<file path="src/rtl/bcd_seg_pkg.sv">
// ---------------------------------------------------------------------------
// bcd_seg_pkg
//   Shared types and segment constants for the two-digit multiplexed
//   seven-segment driver (bcd_seg_scan) and its digit decoder (bcd_to_seg).
//
//   Segment vectors are ordered {g,f,e,d,c,b,a} and are active-high.
// ---------------------------------------------------------------------------
package bcd_seg_pkg;

    // Which digit currently owns the shared segment bus.
    typedef enum logic {
        DIG_ONES = 1'b0,
        DIG_TENS = 1'b1
    } digit_e;

    localparam logic [6:0] SEG_BLANK = 7'h00;
    localparam logic [6:0] SEG_DASH  = 7'h40;   // g only
    localparam logic [6:0] SEG_E     = 7'h79;   // a,d,e,f,g

    // Standard decimal glyphs, index = digit value.
    localparam logic [6:0] SEG_DIGIT [0:9] = '{
        7'h3F,  // 0
        7'h06,  // 1
        7'h5B,  // 2
        7'h4F,  // 3
        7'h66,  // 4
        7'h6D,  // 5
        7'h7D,  // 6
        7'h07,  // 7
        7'h7F,  // 8
        7'h6F   // 9
    };

endpackage

</file>
<file path="src/rtl/bcd_seg_scan_if.sv">
// ---------------------------------------------------------------------------
// bcd_seg_scan_if
//   Bundles the BCD input word from the encoder stage with the multiplexed
//   display outputs of bcd_seg_scan.
//
//   bcd[4:0]  tens digit in bit 4, ones digit in bits 3:0
//   valid     bcd is meaningful
//   seg[6:0]  segments {g,f,e,d,c,b,a}, active-high
//   an[1:0]   one-hot digit enable (an[0] ones, an[1] tens)
//   err       held ones digit is out of range (> 9)
//
//   master : the side producing bcd/valid and watching the display
//   slave  : the display driver itself
// ---------------------------------------------------------------------------
interface bcd_seg_scan_if;

    logic [4:0] bcd;
    logic       valid;
    logic [6:0] seg;
    logic [1:0] an;
    logic       err;

    modport master (
        output bcd,
        output valid,
        input  seg,
        input  an,
        input  err
    );

    modport slave (
        input  bcd,
        input  valid,
        output seg,
        output an,
        output err
    );

endinterface

</file>
<file path="src/rtl/bcd_to_seg.sv">
// ---------------------------------------------------------------------------
// bcd_to_seg
//   Combinational single-digit decoder.
//
//   digit[3:0] : digit value to render
//   blank      : render nothing (leading-zero suppression)
//   dash       : render a dash (no valid value held); overrides everything
//   seg[6:0]   : segment code {g,f,e,d,c,b,a}
//   oor        : digit is above 9 and is being rendered as 'E'
// ---------------------------------------------------------------------------
module bcd_to_seg
    import bcd_seg_pkg::*;
(
    input  logic [3:0] digit,
    input  logic       blank,
    input  logic       dash,
    output logic [6:0] seg,
    output logic       oor
);

    always_comb begin
        seg = SEG_BLANK;
        oor = 1'b0;
        if (dash) begin
            seg = SEG_DASH;
        end else if (blank) begin
            seg = SEG_BLANK;
        end else if (digit > 4'd9) begin
            seg = SEG_E;
            oor = 1'b1;
        end else begin
            seg = SEG_DIGIT[digit];
        end
    end

endmodule

</file>
<file path="src/rtl/bcd_seg_scan.sv">
// ---------------------------------------------------------------------------
// bcd_seg_scan
//   Two-digit multiplexed seven-segment driver. A free-running divider
//   alternates the shared segment bus between the ones and tens digits,
//   each enabled for SCAN_DIV cycles. The BCD input is captured only at the
//   end of a full frame (after the tens digit), so a frame never shows a
//   mix of old and new values.
//
//   Parameters
//     SCAN_DIV      cycles each digit stays enabled (>= 2)
//     BLANK_LEADING 1: tens digit 0 is blanked, 0: shown as '0'
//
//   Ports
//     clk   rising-edge clock
//     rst   synchronous active-high reset
//     bus   bcd_seg_scan_if.slave (bcd/valid in, seg/an/err out)
// ---------------------------------------------------------------------------
module bcd_seg_scan
    import bcd_seg_pkg::*;
#(
    parameter int SCAN_DIV      = 50000,
    parameter bit BLANK_LEADING = 1'b1
) (
    input  logic           clk,
    input  logic           rst,
    bcd_seg_scan_if.slave  bus
);

    generate
        if (SCAN_DIV < 2) begin : g_bad_scan_div
            $error("bcd_seg_scan: SCAN_DIV must be 2 or more");
        end
    endgenerate

    localparam int CNT_W = (SCAN_DIV > 2) ? $clog2(SCAN_DIV) : 1;
    localparam logic [CNT_W-1:0] CNT_LAST = CNT_W'(SCAN_DIV - 1);

    logic [CNT_W-1:0] div_cnt;
    digit_e           digit_q;

    logic             tens_h;
    logic [3:0]       ones_h;
    logic             valid_h;

    logic             at_wrap;
    logic             frame_end;

    logic [3:0]       dec_digit;
    logic             dec_blank;
    logic             dec_dash;
    logic [6:0]       dec_seg;
    logic             dec_oor;
    logic             err_d;

    logic [6:0]       seg_p1;
    logic [1:0]       an_p1;
    logic             err_p1;

    assign at_wrap   = (div_cnt == CNT_LAST);
    assign frame_end = at_wrap && (digit_q == DIG_TENS);

    // ---- stage 0: scan counter, digit FSM and frame capture --------------
    always_ff @(posedge clk) begin
        if (rst) begin
            div_cnt <= '0;
            digit_q <= DIG_ONES;
            tens_h  <= 1'b0;
            ones_h  <= 4'd0;
            valid_h <= 1'b0;
        end else begin
            if (at_wrap) begin
                div_cnt <= '0;
                case (digit_q)
                    DIG_ONES: digit_q <= DIG_TENS;
                    DIG_TENS: digit_q <= DIG_ONES;
                    default:  digit_q <= DIG_ONES;
                endcase
            end else begin
                div_cnt <= div_cnt + CNT_W'(1);
            end

            if (frame_end) begin
                tens_h  <= bus.bcd[4];
                ones_h  <= bus.bcd[3:0];
                valid_h <= bus.valid;
            end
        end
    end

    assign dec_digit = (digit_q == DIG_ONES) ? ones_h : {3'b000, tens_h};
    assign dec_blank = BLANK_LEADING && (digit_q == DIG_TENS) && !tens_h;
    assign dec_dash  = !valid_h;

    bcd_to_seg u_dec (
        .digit (dec_digit),
        .blank (dec_blank),
        .dash  (dec_dash),
        .seg   (dec_seg),
        .oor   (dec_oor)
    );

    // The decoder only sees the ones digit during the ones phase. The held
    // registers change only on the TENS->ONES wrap, so every frame starts
    // in the ones phase with fresh held data: refresh err there and keep it
    // through the tens phase. Net effect is err = valid_h && ones_h > 9.
    assign err_d = (digit_q == DIG_ONES) ? dec_oor : err_p1;

    // ---- stage 1: registered display outputs ----------------------------
    always_ff @(posedge clk) begin
        if (rst) begin
            seg_p1 <= SEG_BLANK;
            an_p1  <= 2'b00;
            err_p1 <= 1'b0;
        end else begin
            seg_p1 <= dec_seg;
            an_p1  <= (digit_q == DIG_ONES) ? 2'b01 : 2'b10;
            err_p1 <= err_d;
        end
    end

    assign bus.seg = seg_p1;
    assign bus.an  = an_p1;
    assign bus.err = err_p1;

endmodule

</file>
<file path="src/flat_wrapper.sv">
// flat-port wrapper written by rule: the top's interface ports become plain ports
module bcd_seg_scan_flat import bcd_seg_pkg::*;
#(
    parameter int SCAN_DIV      = 50000,
    parameter bit BLANK_LEADING = 1'b1
)
  (clk, rst, bus_bcd, bus_valid, bus_seg, bus_an, bus_err);
  bcd_seg_scan_if bus_i ();
  input  logic clk;
  input  logic rst;
  input wire logic [$bits(bus_i.bcd)-1:0] bus_bcd;
  input wire logic [$bits(bus_i.valid)-1:0] bus_valid;
  output wire logic [$bits(bus_i.seg)-1:0] bus_seg;
  output wire logic [$bits(bus_i.an)-1:0] bus_an;
  output wire logic [$bits(bus_i.err)-1:0] bus_err;
  assign bus_i.bcd = bus_bcd;
  assign bus_i.valid = bus_valid;
  assign bus_seg = bus_i.seg;
  assign bus_an = bus_i.an;
  assign bus_err = bus_i.err;
  bcd_seg_scan #(.SCAN_DIV(SCAN_DIV), .BLANK_LEADING(BLANK_LEADING)) u_core (.clk(clk), .rst(rst), .bus(bus_i));
endmodule
</file>
<file path="config.mk">
export PLATFORM = ihp-sg13g2
export DESIGN_NAME = bcd_seg_scan_flat
export DESIGN_NICKNAME = d
export VERILOG_FILES = /design/src/rtl/bcd_seg_pkg.sv /design/src/rtl/bcd_seg_scan_if.sv /design/src/rtl/bcd_to_seg.sv /design/src/rtl/bcd_seg_scan.sv /design/src/flat_wrapper.sv
export SDC_FILE = /design/constraint.sdc
export NUM_CORES = 1
export LEC_CHECK = 0
export BUFFER_PORTS_ARGS = -buffer_cell sg13g2_buf_4
export CAP_MARGIN = 20
export CORE_UTILIZATION = 50
export CTS_BUF_LIST = sg13g2_buf_2
export DETAILED_ROUTE_END_ITERATION = 8
export PLACE_DENSITY = 0.77
export SLEW_MARGIN = 20
export SYNTH_ARGS = -nofsm -noshare
export SYNTH_HDL_FRONTEND = slang
export SYNTH_HIERARCHICAL = 1
export SYNTH_SLANG_ARGS = --single-unit
export TNS_END_PERCENT = 50
</file>
<file path="constraint.sdc">
create_clock -name clk -period 3.47 [get_ports clk]
set_clock_uncertainty 0.15 [all_clocks]
set_input_delay 0.1735 -clock clk [delete_from_list [all_inputs] [get_ports clk]]
set_output_delay 0.1735 -clock clk [all_outputs]
set_load 0.02 [all_outputs]
</file>
==> results of run 1 <==
==> cells in the mapped netlist (all sizes together) (2+ instances only) <==
cell type	number	area (um^2)
mux2	7	127
nor2b	22	200
xor2	5	72.6
nand2b	2	18.1
nor3	5	52.6
nand4	4	43.5
o21ai	9	81.6
nand2	7	50.8
nor4	4	43.5
nand3	6	54.4
buf	9	85.3
xnor2	10	145
or2	4	38.1
a21oi	8	72.6
inv	10	54.4
nor2	23	167
dfrbpq	33	1620
==> final timing paths <==
path,start,to
worst min register to register,u_core/bus.err$_SDFFE_PP0N_,u_core/bus.err$_SDFFE_PP0N_
worst max-delay path,u_core/div_cnt[0]$_SDFF_PP0_,u_core/div_cnt[12]$_SDFF_PP0_
worst max register to register,u_core/div_cnt[0]$_SDFF_PP0_,u_core/div_cnt[12]$_SDFF_PP0_
worst min-delay path,bus_bcd[4],u_core/tens_h$_SDFFE_PP0P_
==> final cells by class <==
class / instances / area, um^2 / area share [%]
multi-input combinational: 122 / 1250 / 35.0
clock buffer: 9 / 81.6 / 2.29
clock inverter: 7 / 38.1 / 1.07
tie: 33 / 240 / 6.71
timing repair buffer: 23 / 290 / 8.13
sequential: 33 / 1620 / 45.3
inverter: 10 / 54.4 / 1.53
==> routing by layer <==
| layer | part of all wire [%] | wire [um] | GRT usage (%) |
|---|---|---|---|
| Metal5 | 0 | 0 | 0 |
| Metal4 | 3.4 | 135 | 0 |
| Metal3 | 45 | 1780 | 7.92 |
| Metal2 | 52 | 2050 | 12.8 |
==> per-stage QoR <==
stage          area, um^2  hold WS, ns  util, %
2_1_floorplan        3240        0.144        -
3_3_place_gp         3450        0.142     59.0
3_5_place_dp         3450        0.151     59.0
4_1_cts              3570       0.0264     61.1
5_1_grt              3570      0.00939     61.1
6_report             3570       0.0456     61.1
==> critical path, cell delays in order, from the launching register on <==
cell and delay [ns]:
dfrbpq_1 0.26, and4_2 0.23, nand4_1 0.23, o21ai_1 0.29, buf_1 0.20, nor2_1 0.06
==> flip-flops by register name, summed over array words and instances, names as in the netlist <==
name,cells
u_core/bus.an,2
u_core/valid_h,1
u_core/div_cnt,16
u_core/bus.seg,7
u_core/digit_q,1
u_core/bus.err,1
u_core/tens_h,1
u_core/ones_h,4
==> cell usage in the layout (no fill, tap or decap), types with 5 or more instances in the layout <==
cell / Yosys / layout
nor2_1: 23 / 23
tiehi: 1 / 33
inv_1: 10 / 17
mux2_1: 7 / 7
dfrbpq_1: 33 / 33
xnor2_1: 10 / 10
nor2b_1: 22 / 22
nand3_1: 6 / 6
buf_2: 2 / 9
buf_1: 6 / 6
o21ai_1: 9 / 9
nand2_1: 7 / 7
buf_4: 0 / 17
a21oi_1: 8 / 8
xor2_1: 5 / 5
==> cells by family (layout without fill, tap and decap cells) <==
logic type             Yosys count  in the layout
other                            1             33
multiplexers                     7              7
AND/OR/NAND/NOR                 81             81
buffers and inverters           19             49
AO/OA/AOI/OAI                   19             19
flip-flops                      33             33
XOR/XNOR                        15             15
==> power groups by stage <==
| stage | registers, mW | logic, mW | clock network [mW] |
|---|---|---|---|
| 2_1_floorplan | 0.526 | 0.0112 | 0 |
| 3_5_place_dp | 0.526 | 0.0192 | 0 |
| 6_report | 0.517 | 0.0196 | 0.147 |
| 5_1_grt | 0.516 | 0.0223 | 0.172 |
| 4_1_cts | 0.517 | 0.0194 | 0.155 |
| 3_3_place_gp | 0.525 | 0.0192 | 0 |
==> impl_metrics.py, run 1 <==
metrics = {
    "floorplan": {
        "initial_core_util_pct": 51.6,
        "core.rowCount": 20,
        "core_area_mm2": 0.00584,
        "die_y_um": 113,
        "io-pin-count": 18,
        "die_area_mm2": 0.0127,
        "die_w_um": 113,
        "well_tap_count": 0,
    },
    "route": {
        "drtAntennaViolNets": 0,
        "routed_wl_um": 3970,
        "drc": 0,
        "drt-wirelength-per-cell_um": 16.8,
        "drt_iter0_markers": 45,
        "first_pass_iters": 4,
        "vias": 1216,
        "avgViaCountPerCell": 5.13,
    },
    "power": {
        "p_int_mw": 0.580,
        "p_sw_mw": 0.104,
        "p_sw_share_pct": 15.2,
        "vdd_drop_max_mv": 1.83,
        "p_per_area_mw_per_mm2": 192,
        "p_leak_nw": 157,
        "power_mw": 0.684,
        "combPwrFrac_pct": 2.9,
        "seq_power_share_pct": 75.6,
        "p_clk_share_pct": 21.5,
    },
    "sta": {
        "layout_setup_ws_ns": 1.91,
        "rsz0062_at_grt": "no",
        "max_freq_ghz": 0.642,
        "fin_crit_ns": 1.56,
        "setup_viol": 0,
        "drv_slew": 0,
        "finalCritPeriodShare_pct": 44.9,
        "setup_tns_ns": 0,
        "drv_fanout": 0,
        "relSlewSlack_pct": 86.8,
        "hold_violations": 0,
        "tightest_slew_ns": 0.330,
    },
    "clocking": {
        "htreeDepth": 3,
        "cts_setup_buffers": 0,
        "cts_resized": 0,
        "clk_latency_ns": 0.24,
        "cts_buffers": 9,
        "clk_pin_slew_worst_paths_ns": 0.06,
        "cts_tree": "built",
        "cts_hold_buffers": 0,
        "cts_buffer_depth": 2,
        "cts-root-buf": "buf_2",
        "clock_sinks": 33,
    },
    "global_route": {
        "grt_pass1_vias": 1246,
        "grt_max_degree": 9,
        "grt_pass1_wl_um": 6850,
        "grtUsageTotal_pct": 5.04,
        "antenna_found_initial": 0,
        "overflow": 0,
    },
    "yosys": {
        "yosysUniqueCellTypes": 28,
        "yosys.area_share.simple_pct": 24.0,
        "synthFlopType": "dfrbpq_1",
        "synth-seq-cells": 33,
        "syn_inst": 175,
        "yosys_warnings": 5,
        "synth_mux_area_share_pct": 4.22,
        "synth_compound_area_share_pct": 6.02,
        "synthXorXnorAreaFrac_pct": 7.23,
        "yosysSeqAreaShare_pct": 53.7,
        "avgSynthCellArea_um2": 17.2,
        "netlist_area_mm2": 0.00301,
        "synth_comb_area_leader": "simple AND/OR/NAND/NOR gates",
    },
    "placement": {
        "gp_congestion": 0.456,
        "placement.io_buffers": 17,
        "place_ws_ns": 1.92,
        "hpwl_um": 2920,
        "dpl.cell_count": 221,
    },
    "setup_path": {
        "critPathMaxFanout": 7,
        "rr_worst_depth": 5,
        "cp-end-kind": "flip-flop",
        "setup.worst_path.start_class": "flip-flop",
        "path_class": "reg2reg",
        "crit_arrival_ns": 1.53,
        "cp.required_ns": 3.44,
        "r2r_setup_slack_ns": 1.91,
    },
    "cells_and_area": {
        "fill_cells": 306,
        "fin_cells": 237,
        "n_antenna_cell": 0,
        "synthToLayoutAreaGrowth_pct": 18.5,
        "layout-drive-gt1-share_pct": 12.7,
        "nets": 240,
    },
    "min_path": {
        "hp-class": "in2reg",
        "whs_path_depth": 3,
    },
    "status": {
        "run_status": "complete, no violations",
    },
    "flow_run": {
        "maxCapViolCount": 0,
    },
}
Note: power is estimated with default switching activity, not from simulation.
==> inputs of run 2 (changes only) <==
--- a/config.mk
+++ b/config.mk
@@ -5,12 +5,13 @@
 export SDC_FILE = /design/constraint.sdc
 export NUM_CORES = 1
 export LEC_CHECK = 0
+export ABC_AREA = 1
 export BUFFER_PORTS_ARGS = -buffer_cell sg13g2_buf_4
 export CAP_MARGIN = 20
 export CORE_UTILIZATION = 50
 export CTS_BUF_LIST = sg13g2_buf_2
 export DETAILED_ROUTE_END_ITERATION = 8
-export PLACE_DENSITY = 0.77
+export PLACE_DENSITY = 0.78
 export SLEW_MARGIN = 20
 export SYNTH_ARGS = -nofsm -noshare
 export SYNTH_HDL_FRONTEND = slang
==> constraint.sdc (replaced) <==
create_clock -name clk -period 1.64 [get_ports clk]
set_clock_uncertainty 0.15 [all_clocks]
set_input_delay 0.082 -clock clk [delete_from_list [all_inputs] [get_ports clk]]
set_output_delay 0.082 -clock clk [all_outputs]
set_load 0.02 [all_outputs]
==> run 2 against run 1 <==
Against the previous run:
- worst hold slack improved by 0.12 ns
- area after synthesis shrank 4.9%
- die area is 3.4% lower
- critical path type unchanged
- via count grew 1.8%
==> impl_metrics.py, run 2 <==
metrics = {
    "cells_and_area": {
        "largest_reg_flops": 16,
        "largest_register": "u_core/div_cnt",
        "most-common-layout-cells": "36 x inv_1, 33 x tiehi, 30 x dfrbpq_1",
        "final_area_mm2": 0.00368,
        "final_common_cell": "inv_1",
        "fill_cells": 266,
        "layout-drive-gt1-share_pct": 21.0,
        "n_antenna_cell": 0,
        "ff_latch_area_mm2": 0.00162,
        "synthToLayoutAreaGrowth_pct": 28.4,
        "nets": 265,
        "multi_input_area_mm2": 0.00101,
    },
    "sta": {
        "hold_slack_ns": 0.168,
        "drv_slew": 0,
        "drv_fanout": 0,
        "hold_violations": 0,
        "rsz0062_at_grt": "yes",
        "finalCritPeriodShare_pct": 95.0,
        "setup_viol": 0,
        "max_freq_ghz": 0.642,
        "tightest_slew_ns": 0.303,
        "fin_crit_ns": 1.56,
        "relSlewSlack_pct": 87.9,
    },
    "route": {
        "routed_wl_um": 3880,
        "drc": 0,
        "first_pass_iters": 4,
        "vias": 1238,
        "drt-wirelength-per-cell_um": 14.8,
        "drt_iter0_markers": 37,
        "avgViaCountPerCell": 4.73,
        "drtAntennaViolNets": 0,
    },
    "yosys": {
        "synth_area_leader_cell": "dfrbpq_1",
        "synth-seq-cells": 33,
        "synth_compound_area_share_pct": 7.98,
        "yosys.area_share.simple_pct": 26.6,
        "netlist_area_mm2": 0.00286,
        "synth_area_leaders": "dfrbpq_1 56%, nor2_1 6.6%, inv_1 5.5%, nor3_1 4.4%, nor2b_1 3.8%",
        "yosysSeqAreaShare_pct": 56.5,
        "synth_mux_area_share_pct": 0,
        "synth_common_cells": "33 x dfrbpq_1, 29 x inv_1, 26 x nor2_1",
        "synthFlopType": "dfrbpq_1",
        "synth_top_area_share_pct": 56.5,
        "syn_inst": 179,
        "yosys_warnings": 5,
        "avgSynthCellArea_um2": 16.0,
        "synth_comb_area_leader": "simple AND/OR/NAND/NOR gates",
        "yosysUniqueCellTypes": 24,
        "yosysMostFrequentCell": "dfrbpq_1",
        "synthXorXnorAreaFrac_pct": 0,
    },
    "global_route": {
        "grt_pass1_vias": 1238,
        "grt_pass1_wl_um": 6260,
        "grtUsageTotal_pct": 4.62,
        "use_metal4_pct": 0,
        "antenna_found_initial": 0,
        "overflow": 0,
        "grtUsagemetal2_pct": 11.0,
        "metal3_usage_pct": 7.83,
        "busiest_layer": "Metal2",
        "grt_max_degree": 9,
    },
    "setup_path": {
        "cp-end-kind": "flip-flop",
        "critPathMaxFanout": 4,
        "cpPeakStageDelay_ns": 0.21,
        "cp_common_cell": "nor3_2",
        "setup.worst_path.start_class": "flip-flop",
        "crit_chain": "nand2_2, nor3_2, nand4_1, nor3_2, nand4_1, nor3_2, buf_1, o21ai_1, nor2b_1",
        "cp.required_ns": 1.61,
        "rr_worst_depth": 9,
        "crit_arrival_ns": 1.53,
        "crit_slowest_cell": "nand4_1",
        "path_class": "reg2reg",
    },
    "power": {
        "p_per_area_mw_per_mm2": 394,
        "p_leak_nw": 126,
        "vdd_drop_max_mv": 2.63,
    },
    "placement": {
        "gp_congestion": 0.468,
        "hpwl_um": 2820,
        "placement.io_buffers": 17,
        "place_area_mm2": 0.00336,
    },
    "flow_run": {
        "maxCapViolCount": 0,
    },
    "floorplan": {
        "well_tap_count": 0,
        "initial_core_util_pct": 52.9,
        "core.rowCount": 19,
        "die_w_um": 111,
        "core_area_mm2": 0.00541,
        "die_area_mm2": 0.0122,
        "die_y_um": 111,
        "io-pin-count": 18,
    },
    "clocking": {
        "cts_buffer_depth": 2,
        "clk_pin_slew_worst_paths_ns": 0.06,
        "cts_tree": "built",
        "cts-root-buf": "buf_2",
        "clk_latency_ns": 0.23,
        "clock_sinks": 33,
        "cts_buffers": 9,
        "htreeDepth": 3,
    },
    "min_path": {
        "hp-class": "reg2reg",
        "whs_path_depth": 2,
    },
    "status": {
        "run_status": "complete, no violations",
    },
}
## run 2: area by class of cell
cell class                      count  share of cell area [%]
Inverter                           35                    6.17
Sequential cell                    33                    44.1
Timing Repair Buffer               38                    12.6
Clock inverter                      7                    1.04
Multi-Input combinational cell    107                    27.3
Tie cell                           33                    6.52
Clock buffer                        9                    2.22
## run 2: path summary, 6_finish.rpt
check / start / to / slack, ns
min: u_core/div_cnt[12]$_SDFF_PP0_ / u_core/div_cnt[12]$_SDFF_PP0_ / 0.17
max reg2reg: u_core/div_cnt[1]$_SDFF_PP0_ / u_core/div_cnt[14]$_SDFF_PP0_ / 0.08
min reg2reg: u_core/div_cnt[12]$_SDFF_PP0_ / u_core/div_cnt[12]$_SDFF_PP0_ / 0.17
max: u_core/div_cnt[1]$_SDFF_PP0_ / u_core/div_cnt[14]$_SDFF_PP0_ / 0.08
## run 2: worst max-delay path, delay by kind of cell, from the launching register on
kind,cells,cell delay (ns)
AND/OR/NAND/NOR,7,0.93
AO/OA/AOI/OAI,1,0.05
flip-flops,1,0.20
buffers and inverters,1,0.11
## run 2: what timing repair did
action | 4_1_cts | 5_1_grt
gates resized for setup | 0 | 5
hold endpoints to repair | 11 | 0
setup endpoints to repair | 0 | 9
setup buffers | 0 | 8
hold buffers | 7 | 0
## run 2: cell families after synthesis
kind of cell           count (synthesis)
and+or+nand+nor                       84
buffers and inverters                 38
DFF                                   33
AOI/OAI and AO/OA                     23
other                                  1
## run 2: where the power goes
part	total [mW]	switching [mW]	internal, mW
Sequential	1.09	0.00325	1.09
Clock	0.305	0.184	0.121
Combinational	0.0506	0.0260	0.0246
## run 2: through the flow
stage | cells | util, % | power [mW] | setup WS, ns | TNS (ns)
6_report | 262 | 67.9 | 1.45 | 0.0818 | 0
5_1_grt | 262 | 67.9 | 1.50 | -0.0532 | -0.157
4_1_cts | 254 | 66.5 | 1.46 | 0.0508 | 0
3_5_place_dp | 231 | 62.2 | 1.15 | 0.0818 | 0
3_3_place_gp | 231 | 62.2 | 1.15 | 0.130 | 0
2_1_floorplan | 211 | - | 1.13 | 0.165 | 0
## run 2: routing by layer
layer	part of all wire, %	wire length (um)
Metal3	45	1750
Metal2	54	2090
Metal5	0	0
Metal4	0.98	38
==> inputs of run 3 (changes only) <==
--- a/config.mk
+++ b/config.mk
@@ -6,12 +6,12 @@
 export NUM_CORES = 1
 export LEC_CHECK = 0
 export ABC_AREA = 1
-export BUFFER_PORTS_ARGS = -buffer_cell sg13g2_buf_4
 export CAP_MARGIN = 20
 export CORE_UTILIZATION = 50
 export CTS_BUF_LIST = sg13g2_buf_2
 export DETAILED_ROUTE_END_ITERATION = 8
-export PLACE_DENSITY = 0.78
+export DONT_BUFFER_PORTS = 1
+export PLACE_DENSITY = 0.74
 export SLEW_MARGIN = 20
 export SYNTH_ARGS = -nofsm -noshare
 export SYNTH_HDL_FRONTEND = slang
==> run 3 against run 2 <==
Against the previous run:
- flip-flop and latch count stayed put
- critical path depth unchanged
- sequential share of layout area increased by 2.9 points
- global-route usage increased by 0.33 points
- utilization shrank 4.2 points
- fmax is 0.68% lower
- worst hold slack lost 0.048 ns
- worst setup slack got worse by 0.011 ns
- via count decreased by 0.24%
- cell count is 6.1% lower
- critical endpoint is now u_core/div_cnt[15]$_SDFF_PP0_
- largest power group unchanged
==> impl_metrics.py, run 3 (synthesis gave the netlist of run 2 again) <==
metrics = {
    "status": {
        "run_status": "complete, no violations",
    },
    "global_route": {
        "antenna_found_initial": 0,
        "grtUsageTotal_pct": 4.95,
        "grt_pass1_vias": 1249,
        "grt_max_degree": 14,
        "overflow": 0,
        "grt_pass1_wl_um": 6720,
    },
    "placement": {
        "hpwl_um": 2930,
        "dpl.cell_count": 213,
        "placement.io_buffers": 0,
        "place_area_mm2": 0.00313,
        "place_ws_ns": 0.0429,
        "gp_congestion": 0.472,
    },
    "sta": {
        "finalCritPeriodShare_pct": 95.7,
        "rsz0062_at_grt": "yes",
        "hold_violations": 0,
        "max_freq_ghz": 0.637,
        "hold_slack_ns": 0.119,
        "fin_crit_ns": 1.57,
        "drv_slew": 0,
        "tightest_slew_ns": 0.296,
        "setup_tns_ns": 0,
        "drv_fanout": 0,
        "relSlewSlack_pct": 88.2,
        "layout_setup_ws_ns": 0.0711,
        "setup_viol": 0,
    },
    "cells_and_area": {
        "final_common_cell": "inv_1",
        "fin_util_pct": 63.7,
        "layout-drive-gt1-share_pct": 15.4,
        "synthToLayoutAreaGrowth_pct": 20.5,
        "final_area_mm2": 0.00345,
        "fin_cells": 246,
        "most-common-layout-cells": "36 x inv_1, 33 x tiehi, 30 x dfrbpq_1",
        "largest_register": "u_core/div_cnt",
        "nets": 249,
        "n_antenna_cell": 0,
        "fill_cells": 287,
        "largest_reg_flops": 16,
    },
    "floorplan": {
        "die_w_um": 111,
        "die_area_mm2": 0.0122,
        "io-pin-count": 18,
        "core.rowCount": 19,
        "core_area_mm2": 0.00541,
        "well_tap_count": 0,
        "initial_core_util_pct": 52.9,
        "die_y_um": 111,
    },
    "clocking": {
        "cts_buffers": 9,
        "clk_latency_ns": 0.24,
        "cts-root-buf": "buf_2",
        "cts_tree": "built",
        "cts_buffer_depth": 2,
        "htreeDepth": 3,
        "clock_sinks": 33,
        "clk_pin_slew_worst_paths_ns": 0.06,
    },
    "setup_path": {
        "crit_chain": "nand2_2, nor3_2, nand4_1, nor3_2, nand4_1, nor3_2, nand2_2, nand2b_2, nor2b_2",
        "cp-end-kind": "flip-flop",
        "cp_common_cell": "nor3_2",
        "critPathTopFamily": "simple AND/OR/NAND/NOR gates",
        "setup.worst_path.start_class": "flip-flop",
        "cp.buffers_inverters": 0,
        "cpPeakStageDelay_ns": 0.21,
        "crit_slowest_cell": "nand4_1",
        "crit_arrival_ns": 1.54,
        "cp.required_ns": 1.61,
        "critPathMaxFanout": 4,
        "path_class": "reg2reg",
    },
    "route": {
        "avgViaCountPerCell": 5.02,
        "first_pass_iters": 4,
        "drtAntennaViolNets": 0,
        "drt-wirelength-per-cell_um": 16.4,
        "wl_metal4_um": 44,
        "routed_wl_um": 4040,
        "vias": 1235,
        "metal2_length_um": 2280,
        "drt_iter0_markers": 32,
        "drc": 0,
        "metal3WireLength_um": 1710,
    },
    "flow_run": {
        "maxCapViolCount": 0,
    },
    "power": {
        "p_per_area_mw_per_mm2": 416,
        "vdd_drop_max_mv": 2.88,
        "p_leak_nw": 135,
        "p_sw_share_pct": 14.6,
        "p_sw_mw": 0.209,
        "p_int_mw": 1.22,
        "combPwrFrac_pct": 2.5,
        "power_mw": 1.43,
        "p_clk_share_pct": 21.1,
        "seq_power_share_pct": 76.3,
    },
    "min_path": {
        "hp-class": "reg2reg",
    },
}
==> run 3: changes by cell type in the layout (fill, tap and decap cells not counted) <==
cell    change
nor2_1      +1
buf_8       +1
nor2_2      -1
buf_4      -17
==> run 3: timing repair <==
action	CTS	global route
setup buffers	0	8
endpoints found under the hold margin	21	0
gates resized for setup	0	4
hold buffers	7	0
setup endpoints to repair	0	2
==> run 3: layout make-up <==
class,instances,area (um^2),share of cell area (%)
timing repair buffer,22,240,6.94
inverter,35,227,6.58
clock buffer,9,81.6,2.37
sequential,33,1620,47.0
multi-input combinational,107,1000,29.0
tie,33,240,6.94
clock inverter,7,38.1,1.10
==> run 3: final timing paths <==
check                                                   from                             to  slack, ns  cells after the start
worst min register to register  u_core/div_cnt[0]$_SDFF_PP0_   u_core/div_cnt[0]$_SDFF_PP0_       0.12                      1
worst min-delay path            u_core/div_cnt[0]$_SDFF_PP0_   u_core/div_cnt[0]$_SDFF_PP0_       0.12                      1
worst max register to register  u_core/div_cnt[0]$_SDFF_PP0_  u_core/div_cnt[15]$_SDFF_PP0_       0.07                      9
worst max-delay path            u_core/div_cnt[0]$_SDFF_PP0_  u_core/div_cnt[15]$_SDFF_PP0_       0.07                      9
==> run 3: worst register-to-register path, delay by kind of cell, from the launching register on <==
family	cells	stage delay (ns)
flops	1	0.20
simple gates	9	1.11
==> run 3: power groups by stage <==
stage	clock network, mW	logic (mW)	registers [mW]
3_3_place_gp	0	0.0205	1.11
4_1_cts	0.315	0.0341	1.09
2_1_floorplan	0	0.0196	1.11
5_1_grt	0.348	0.0418	1.09
3_5_place_dp	0	0.0212	1.11
6_report	0.303	0.0362	1.09
==> run 3: metal layers <==
metal   share of wire, %  global-route usage [%]
Metal5                 0                       0
Metal4               1.1                       0
Metal3                42                    7.60
Metal2                57                    12.9
